<file path="config.mk">
export PLATFORM = asap7
export DESIGN_NAME = pipe_ctrl
export DESIGN_NICKNAME = d
export VERILOG_FILES = /design/src/rtl/pipe_ctrl.sv
export SDC_FILE = /design/constraint.sdc
export NUM_CORES = 1
export LEC_CHECK = 0
export BUFFER_PORTS_ARGS = -buffer_cell BUFx2_ASAP7_75t_R
export CORE_UTILIZATION = 39
export CORNER = TC
export CTS_CLUSTER_DIAMETER = 10
export DETAILED_ROUTE_END_ITERATION = 16
export PLACE_DENSITY = 0.82
export SYNTH_ARGS = -nofsm -noshare
export SYNTH_HDL_FRONTEND = slang
export SYNTH_SLANG_ARGS = --single-unit
</file>
<file path="constraint.sdc">
# times in ps, capacitances in fF
create_clock -name clk -period 430 [get_ports clk]
set_input_delay 129 -clock clk [delete_from_list [all_inputs] [get_ports clk]]
set_output_delay 129 -clock clk [all_outputs]
set_load 2 [all_outputs]
</file>
<file path="src/rtl/pipe_ctrl.sv">
// pipe_ctrl: stall/flush controller for the 5-stage MIPS pipeline.
// Resolves load-use hazards, MEM data-bus waits, exceptions and the
// multi-cycle multiply/divide sequence held in EX.
//
// Ports:
//   clk, rst                    rising-edge clock, sync active-high reset
//   id_read_en_1/2, _addr_1/2   ID register read ports
//   ex_is_load, ex_write_reg_*  EX instruction destination info
//   ex_mdu_op, ex_mdu_div       EX holds a mult/div-class instruction
//   mem_req, mem_ack            MEM stage data-bus handshake
//   exc_req, exc_pc             exception taken / handler address
//   stall[4:0]                  hold for PC, IF/ID, ID/EX, EX/MEM, MEM/WB
//   flush, flush_pc             clear all stages and redirect the PC
//   mdu_start/busy/done         MDU sequencing status
//
// Optional: define PIPE_PERF_CNT_EN to add perf_stall_cycles and
// perf_flush_count (stall[0] cycles and flush cycles, wrapping 32-bit).

module pipe_ctrl #(
    parameter int unsigned MUL_CYCLES = 4,
    parameter int unsigned DIV_CYCLES = 33
) (
    input  logic        clk,
    input  logic        rst,
    input  logic        id_read_en_1,
    input  logic        id_read_en_2,
    input  logic [4:0]  id_read_addr_1,
    input  logic [4:0]  id_read_addr_2,
    input  logic        ex_is_load,
    input  logic        ex_write_reg_en,
    input  logic [4:0]  ex_write_reg_addr,
    input  logic        ex_mdu_op,
    input  logic        ex_mdu_div,
    input  logic        mem_req,
    input  logic        mem_ack,
    input  logic        exc_req,
    input  logic [31:0] exc_pc,
    output logic [4:0]  stall,
    output logic        flush,
    output logic [31:0] flush_pc,
    output logic        mdu_start,
    output logic        mdu_busy,
    output logic        mdu_done
`ifdef PIPE_PERF_CNT_EN
    ,
    output logic [31:0] perf_stall_cycles,
    output logic [31:0] perf_flush_count
`endif
);

    localparam int unsigned MAXC = (DIV_CYCLES > MUL_CYCLES) ?
                                   DIV_CYCLES : MUL_CYCLES;
    localparam int unsigned CW   = $clog2(MAXC + 1);

    typedef enum logic [1:0] {
        S_IDLE,
        S_BUSY,
        S_DONE
    } state_t;

    state_t          state_q;
    logic [CW-1:0]   cnt_q;

    logic            hit_1;
    logic            hit_2;
    logic            load_use;
    logic            mem_wait;
    logic            mdu_go;
    logic            mdu_stall;

    assign hit_1    = id_read_en_1 & (id_read_addr_1 == ex_write_reg_addr);
    assign hit_2    = id_read_en_2 & (id_read_addr_2 == ex_write_reg_addr);
    assign load_use = ex_is_load & ex_write_reg_en &
                      (ex_write_reg_addr != 5'd0) & (hit_1 | hit_2);
    assign mem_wait = mem_req & ~mem_ack;
    assign mdu_go   = (state_q == S_IDLE) & ex_mdu_op & ~exc_req;
    assign mdu_stall = mdu_go | (state_q == S_BUSY);

    always_comb begin
        stall    = 5'b00000;
        flush    = 1'b0;
        flush_pc = 32'h0;
        if (rst) begin
            stall = 5'b00000;
        end else if (exc_req) begin
            flush    = 1'b1;
            flush_pc = exc_pc;
        end else if (mem_wait) begin
            stall = 5'b01111;
        end else if (mdu_stall) begin
            stall = 5'b00111;
        end else if (load_use) begin
            stall = 5'b00011;
        end
    end

    assign mdu_start = ~rst & mdu_go;
    assign mdu_busy  = ~rst & (state_q == S_BUSY);
    assign mdu_done  = ~rst & (state_q == S_DONE) & ~exc_req;

    always_ff @(posedge clk) begin
        if (rst) begin
            state_q <= S_IDLE;
            cnt_q   <= '0;
        end else if (exc_req) begin
            state_q <= S_IDLE;
            cnt_q   <= '0;
        end else begin
            unique case (state_q)
                S_IDLE: begin
                    if (ex_mdu_op) begin
                        state_q <= S_BUSY;
                        cnt_q   <= ex_mdu_div ? CW'(DIV_CYCLES - 1)
                                              : CW'(MUL_CYCLES - 1);
                    end
                end
                S_BUSY: begin
                    // Leave once the count reaches zero; a one-cycle op
                    // loads zero and still spends one cycle here.
                    if (cnt_q != '0) begin
                        cnt_q <= cnt_q - CW'(1);
                    end
                    if (cnt_q <= CW'(1)) begin
                        state_q <= S_DONE;
                    end
                end
                S_DONE: begin
                    // EX/MEM only captures the result once MEM is free.
                    if (!mem_wait) begin
                        state_q <= S_IDLE;
                    end
                end
                default: begin
                    state_q <= S_IDLE;
                    cnt_q   <= '0;
                end
            endcase
        end
    end

`ifdef PIPE_PERF_CNT_EN
    logic [31:0] perf_stall_q;
    logic [31:0] perf_flush_q;

    always_ff @(posedge clk) begin
        if (rst) begin
            perf_stall_q <= 32'h0;
            perf_flush_q <= 32'h0;
        end else begin
            if (stall[0]) begin
                perf_stall_q <= perf_stall_q + 32'd1;
            end
            if (flush) begin
                perf_flush_q <= perf_flush_q + 32'd1;
            end
        end
    end

    assign perf_stall_cycles = perf_stall_q;
    assign perf_flush_count  = perf_flush_q;
`endif

endmodule
</file>
Word-level counts from Yosys, hierarchy flattened
Cells that the tools add are included.
{"block": "classes", "addsub": 1, "n_bitwise": 18, "magnitude_cmp": 1, "n_reduce_logical": 6, "mux": 17, "n_eq_ne": 8}
{"cell": "two-way mux 32 bit", "n": 2}
{"cell": "two-way mux 6 bit", "n": 3}
{"cell": "one-hot mux 6 bit (3 select lines)", "n": 1}
{"cell": "bitwise AND 1 bit", "n": 12}
{"cell": "two-way mux 4 bit", "n": 3}
{"cell": "equality test 5 bit", "n": 2}
{"cell": "two-way mux 2 bit", "n": 4}
{"cell": "<= comparator 6 x 1 -> 1 bit (second input constant)", "n": 1}
{"cell": "one-hot mux 2 bit (3 select lines)", "n": 1}
{"cell": "AND reduction 3 bit", "n": 2}
{"cell": "nonzero test 6 bit", "n": 1}
{"cell": "subtractor 6 x 1 -> 6 bit (second input constant)", "n": 1}
{"cell": "nonzero test 5 bit", "n": 1}
{"cell": "!= test 2 x 1 -> 1 bit (second input constant)", "n": 2}
{"cell": "!= test 2 bit (second input constant)", "n": 2}
{"cell": "inverter 1 bit", "n": 4}
{"cell": "two-way mux 3 bit", "n": 1}
{"cell": "equality test 2 x 1 -> 1 bit (second input constant)", "n": 1}
{"cell": "equality test 2 bit (second input constant)", "n": 1}
{"cell": "logical NOT 2 bit", "n": 1}
{"cell": "two-way mux 1 bit", "n": 2}
{"cell": "bitwise OR 1 bit", "n": 2}
{"cell": "OR reduction 2 bit", "n": 1}
{"block": "word_totals", "input_bits": 58, "wordCells": 53, "reg_bits": 8}

Depth between registers and ports, before layout
Gate-level depths: netlist of run 1.
{"block": "depth", "ltp_word": 9, "depth_mapped": 6, "ltp_nobuf": 5}

Least setup slack after synthesis of run 1
OpenSTA, ideal clock, no wires.
{"block": "synth_timing", "path_type": "input to output", "from": "input ex_write_reg_addr[3]", "to": "output stall[1]", "n_path_buf": 1, "t_required_ps": 301.0, "path_slack_ps": 26.9, "cell_stages": 6, "arrival_time_ps": 274.1, "cell_sequence": "XNOR2x2 > AND4x1 > AND3x1 > AO21x1 > AO21x1 > BUFx2"}
{"block": "synth_via", "elab_chain_cells": 9, "elab_cells_between_ends": 13, "classes_between": "eq/ne (2); mux (5); bitwise (5); reduce/logical (1)"}
{"item": "start, declared", "line": "31", "text": "input logic [4:0] ex_write_reg_addr,"}
{"item": "equality test 5 bit, on equally long branches", "line": "71, 72"}
{"item": "bitwise AND 1 bit, on equally long branches", "line": "71, 72"}
{"item": "bitwise OR 1 bit", "line": "74", "text": "(ex_write_reg_addr != 5'd0) & (hit_1 | hit_2);"}
{"item": "bitwise AND 1 bit (*)", "line": "74"}
{"item": "two-way mux 2 bit (*)", "line": "92", "text": "end else if (load_use) begin"}
{"item": "two-way mux 3 bit (*)", "line": "90", "text": "end else if (mdu_stall) begin"}
{"item": "two-way mux 4 bit (*)", "line": "88", "text": "end else if (mem_wait) begin"}
{"item": "two-way mux 4 bit (*)", "line": "85", "text": "end else if (exc_req) begin"}
{"item": "two-way mux 4 bit (*)", "line": "83", "text": "if (rst) begin"}
{"item": "end, declared", "line": "38", "text": "output logic [4:0] stall,"}
Every way passes the cells marked *; elsewhere a longest branch is shown, timed or not.

Worst setup path in the final report of run 1
{"block": "layout_timing", "from": "input ex_write_reg_addr[3]", "to": "output stall[0]"}
The elaborated chain is that of the path after synthesis.

==> reports/results.ini, run 1 <==
[logic_synthesis]
synth-seq-area-share_pct = 17.2
syn-mean-instance-area_um2 = 0.105
ys_seq_elements = 8
yosysWarnings = 1
synthCells = 129
syn_nets = 187
synth_cell_types = 27
syn_area_um2 = 13.6

[route]
drt-m2-wl_um = 139
wirelength_um = 418
wl_m4_um = 73
route.detailed.drc = 0
dr.first_iter.drc_count = 4
drt_pass1_iterations = 2
vias = 1560
ant_nets = 0
avgViaCountPerCell = 5.93
wl_per_cell_um = 1.59
dr_wl_m3_um = 154

[power_and_ir_drop]
leakagePower_nw = 19.3
p_switching_mw = 0.0261
pwr-share-clk_pct = 18.6
power_density_nw_per_um2 = 3650
ir_drop_mv = 2.37
fin_total_pwr_mw = 0.0789
swShare_pct = 33.1
comb_power_share_pct = 50.7
seqPwrFrac_pct = 30.7
p_int_mw = 0.0527

[global_route]
grt_max_degree = 35
grt_overflow = 0
grtUsageTotal_pct = 7.83
grt_pass1_wl_um = 623
first_global_vias = 1458

[worst_setup_path]
critPathRequiredTime_ps = 301
cp-startpoint = ex_write_reg_addr[3]
critical_path_class = input pin to primary output
crit_fanout = 4
r2r-start = cnt_q[3]
startpoint_type = input pin
slowest_delay_ps = 30
arrival_ps = 292
cp_slowest_cell = XNOR2x2
path_cells = BUFx2 -> XNOR2x2 -> AND4x1 -> AND3x1 -> AO21x1 -> AO21x1 -> BUFx2
endpoint_kind = primary output

[sta]
grt_setup_unrepaired = no
setup_viol = 0
fin_crit_ps = 421
hold_viol = 0
period_share_pct = 97.8
fin_skew_ps = 2.49
slew_headroom_pct = 76.6
slew_viol_final = 0
fmax_ghz = 2.38
hold_ws_ps = 83.1
tightest_slew_ps = 75.0
setup_slack_ps = 9.30
setup_tns_ps = 0

[cells_and_area]
fin_nets = 281
n_fill_cell = 202
syn_to_final_growth_pct = 58.8
multiInputGateArea_um2 = 9.71
drive_above_1_share_pct = 59.3
seqCellArea_um2 = 2.33
final_core_util_pct = 65.3
antenna_cells = 0

[die]
start_util_pct = 41.1
ios = 99
rows = 21
die_x_um = 7.90
core-area_um2 = 33.1
dieArea_um2 = 62.4
die_height_um = 7.90

[place]
pre_cts_ws_ps = 9.40
port_buffers = 97
hpwl_um = 360
gp_congestion = 0.511

[worst_hold_path]
hold_start = cnt_q[4]
hp-class = register to register

[clocking]
cts_hold_buf = 0
cts_max_level = 1
cts_setup_buffers = 0
clk_pin_slew_worst_paths_ps = 15
clock_sinks = 8
cts_root_buf = BUFx2
cts_buffer_depth = 2
cts_tree = built
cts_buffers = 3
cts-resized-gates = 0
clk_latency_ps = 38

[flow_run]
max_cap_violations = 0

[status]
status = completed

## registers in the layout, summed over array words and instances (netlist names)
name	cells
state_q	2
cnt_q	6
## path summary, 6_finish.rpt
check,depth (start not counted),end,slack [ps]
max,7,stall[0],9
max reg2reg,5,cnt_q[0],189
min reg2reg,2,cnt_q[4],83
min,2,cnt_q[4],83
## cells in the final DEF (no fill, tap or decap)
master | synthesis | final
OAI21x1 | 1 | 1
BUFx6f | 0 | 1
OR2x2 | 1 | 1
NOR2x1 | 5 | 5
AND2x2 | 6 | 6
AO221x1 | 1 | 1
AO21x1 | 6 | 6
AND3x2 | 1 | 1
AO32x1 | 2 | 2
NAND2x1 | 2 | 2
INVx1 | 15 | 15
AOI22x1 | 1 | 1
BUFx2 | 10 | 100
XNOR2x2 | 7 | 7
OR5x1 | 1 | 1
TIELOx1 | 1 | 1
AO22x1 | 1 | 1
AND4x1 | 4 | 4
OA222x2 | 1 | 1
NAND2x2 | 1 | 1
DFFHQNx1 | 8 | 8
AND5x2 | 1 | 1
OA21x2 | 5 | 5
OR3x1 | 1 | 1
AO32x2 | 4 | 4
BUFx3 | 0 | 2
AND3x1 | 41 | 41
OA211x2 | 1 | 1
## cells by family (layout without fill, tap and decap cells)
logic type,Yosys count,count (layout),share of synthesized area [%]
compound gates,23,23,19.3
simple gates,64,64,43.9
other cells,1,1,0.322
xor+xnor,7,7,8.26
buf+inv,26,118,11.1
flops,8,8,17.2
## cell usage after synthesis
cell      instances  area [um^2]
OR3x1             1       0.0875
AND3x1           41         3.59
AO32x1            2        0.233
OA211x2           1        0.117
OR5x1             1        0.117
AO21x1            6        0.525
NAND2x2           1        0.146
NOR2x1            5        0.437
NAND2x1           2        0.175
AO221x1           1        0.146
AO32x2            4        0.525
XNOR2x2           7         1.12
AND4x1            4        0.408
TIELOx1           1       0.0437
AOI22x1           1        0.146
OR2x2             1       0.0875
AND5x2            1        0.292
OA222x2           1        0.175
BUFx2            10        0.729
BUFx4f            1        0.117
AND2x2            6        0.525
AND3x2            1        0.102
INVx1            15        0.656
OAI21x1           1        0.117
DFFHQNx1          8         2.33
OA21x2            5        0.510
AO22x1            1        0.131
## layout make-up
cell class	instances	share of cell area, %
multi-input combinational	94	45.0
timing repair buffer	100	34.3
sequential	8	10.8
tap	42	5.68
inverter	15	3.04
clock buffer	3	1.01
tie	1	0.203
## critical path: cells and delay by family
family,cells,cell delay [ps]
compound gates,2,35
xor+xnor,1,30
buf+inv,2,43
simple gates,2,54
## power by group through the flow
| stage | clock network, mW | logic (mW) | registers (mW) |
|---|---|---|---|
| 4_1_cts | 0.0145 | 0.0400 | 0.0242 |
| 3_3_place_gp | 0 | 0.0397 | 0.0249 |
| 6_report | 0.0147 | 0.0400 | 0.0242 |
| 2_1_floorplan | 0 | 0.0246 | 0.0245 |
| 5_1_grt | 0.0155 | 0.0416 | 0.0243 |
| 3_5_place_dp | 0 | 0.0400 | 0.0249 |
## metrics by stage
stage,cells,cell area (um^2)
global route,263,21.6
CTS,263,21.6
finish,263,21.6
floorplan,129,13.6
global placement,260,21.4
detailed placement,260,21.4
## routing by layer
metal	part of all wire, %	vias up	GRT usage [%]
M2	33	739	16.8
M7	0	-	0
M5	12	0	4.64
M1	-	643	-
M3	37	128	13.4
M4	17	50	4.20
M6	0	0	0
Note: power is estimated with default switching activity, not from simulation.
==> run 2: changes to the inputs <==
--- a/config.mk
+++ b/config.mk
@@ -6,6 +6,7 @@
 export NUM_CORES = 1
 export LEC_CHECK = 0
 export BUFFER_PORTS_ARGS = -buffer_cell BUFx2_ASAP7_75t_R
+export CORE_ASPECT_RATIO = 1.75
 export CORE_UTILIZATION = 39
 export CORNER = TC
 export CTS_CLUSTER_DIAMETER = 10
==> reports/results.ini, run 2 (synthesized netlist as in run 1, its figures left out) <==
[status]
status = completed

[die]
die_x_um = 6.46
core-area_um2 = 33.5
rows = 28
ios = 99
start_util_pct = 40.6
die_height_um = 9.81
dieArea_um2 = 63.4

[clocking]
cts_buffers = 3
cts_max_level = 1
cts_tree = built
cts_setup_buffers = 0
clock_sinks = 8
clk_latency_ps = 37
cts_root_buf = BUFx2
clk_pin_slew_worst_paths_ps = 15
cts_buffer_depth = 2

[place]
gp_congestion = 0.589
postPlaceCellArea_um2 = 21.8
port_buffers = 97
pre_cts_ws_ps = 4.78
hpwl_um = 394
placed_cells = 275

[worst_setup_path]
startpoint_type = input pin
path_cells = BUFx2 -> XNOR2x2 -> AND4x1 -> AND3x1 -> AO21x1 -> AO21x1 -> BUFx2
arrival_ps = 298
cp_slowest_cell = AND4x1
crit_fanout = 4
critPathRequiredTime_ps = 301
endpoint_kind = primary output
slowest_delay_ps = 31
critPathBufInv = 2
crit_cells = 7
cpLargestDelayFamily = simple AND/OR/NAND/NOR gates
critical_path_class = input pin to primary output
ff2ff_path_depth = 5

[global_route]
first_global_vias = 1483
grt_pass1_wl_um = 670
grt_overflow = 0
grtUsageTotal_pct = 8.21
grt_max_degree = 35

[sta]
period_share_pct = 99.4
hold_viol = 0
fin_crit_ps = 427
setup_viol = 0
setup_slack_ps = 2.70
slew_headroom_pct = 76.9
slew_viol_final = 0
grt_setup_unrepaired = yes
hold_ws_ps = 81.3
fmax_ghz = 2.34
fin_skew_ps = 1.91
tightest_slew_ps = 74.0

[worst_hold_path]
hp-class = register to register
worstHoldPathCells = 2

[route]
route.detailed.drc = 0
vias = 1551
ant_nets = 0
dr.first_iter.drc_count = 61
wirelength_um = 443
drt_pass1_iterations = 3
avgViaCountPerCell = 5.58
wl_per_cell_um = 1.59

[power_and_ir_drop]
ir_drop_mv = 1.26
power_density_nw_per_um2 = 3580
leakagePower_nw = 19.3

[cells_and_area]
antenna_cells = 0
final_common_cell = BUFx2
seqCellArea_um2 = 2.33
n_fill_cell = 203
syn_to_final_growth_pct = 62.0
postLayoutCellArea_um2 = 22.0
largest-register = cnt_q
drive_above_1_share_pct = 59.5
final_cell_mix = 100 x BUFx2, 41 x AND3x1, 15 x INVx1
fin_nets = 282
layout.cells.non_filler = 278
multiInputGateArea_um2 = 9.71
reg_top3 = cnt_q x6, state_q x2
final_core_util_pct = 65.8
largest_reg_flops = 6

[flow_run]
max_cap_violations = 0

-- run 2: cell count changes in the layout (fill, tap and decap cells not counted), sizes merged --
cell / before / now
BUF: 103 / 104
-- run 2: worst reg2reg max path, stage by stage, from the launching register on --
cell and delay, ps:
DFFHQNx1 72, AND5x2 50, AND3x2 32, OA21x2 29
AO221x1 23, OA211x2 27
-- run 2: layer usage --
metal	share of wire, %	wire length, um	global-route usage (%)
M6	0	0	0
M5	11	48	6.61
M4	13	58	4.19
M3	46	204	15.7
M7	0	0	0
M2	30	132	14.0
-- run 2: per-stage QoR --
stage	total power [mW]	TNS, ps
CTS	0.0790	0
floorplan	0.0492	0
global route	0.0815	-2.41
global placement	0.0648	0
detailed placement	0.0651	0
finish	0.0788	0
-- run 2: where the power goes --
group | internal, mW | switching, mW | leakage, nW | total [mW]
logic | 0.0225 | 0.0176 | 17.3 | 0.0401
clock network | 0.00713 | 0.00730 | 0.205 | 0.0144
registers | 0.0231 | 0.00113 | 1.77 | 0.0242
total | 0.0528 | 0.0260 | 19.3 | 0.0788
-- run 2: cell type report --
cell class                      instances  area share [%]
Sequential cell                         8            10.6
Inverter                               15            2.98
Timing Repair Buffer                  101            33.7
Tap cell                               56            7.42
Multi-Input combinational cell         94            44.1
Tie cell                                1           0.199
Clock buffer                            3           0.993
-- run 2: final timing paths --
| path | startpoint | endpoint | slack (ps) |
|---|---|---|---|
| setup / recovery | ex_write_reg_addr[3] | stall[1] | 3 |
| hold / removal | cnt_q[4] | cnt_q[4] | 81 |
| setup reg to reg | cnt_q[0] | cnt_q[0] | 188 |
| hold reg to reg | cnt_q[4] | cnt_q[4] | 81 |
-- run 2: repair_timing --
item,CTS,global route
gates resized for setup,0,0
setup endpoints to repair,0,2
hold buffers,0,0
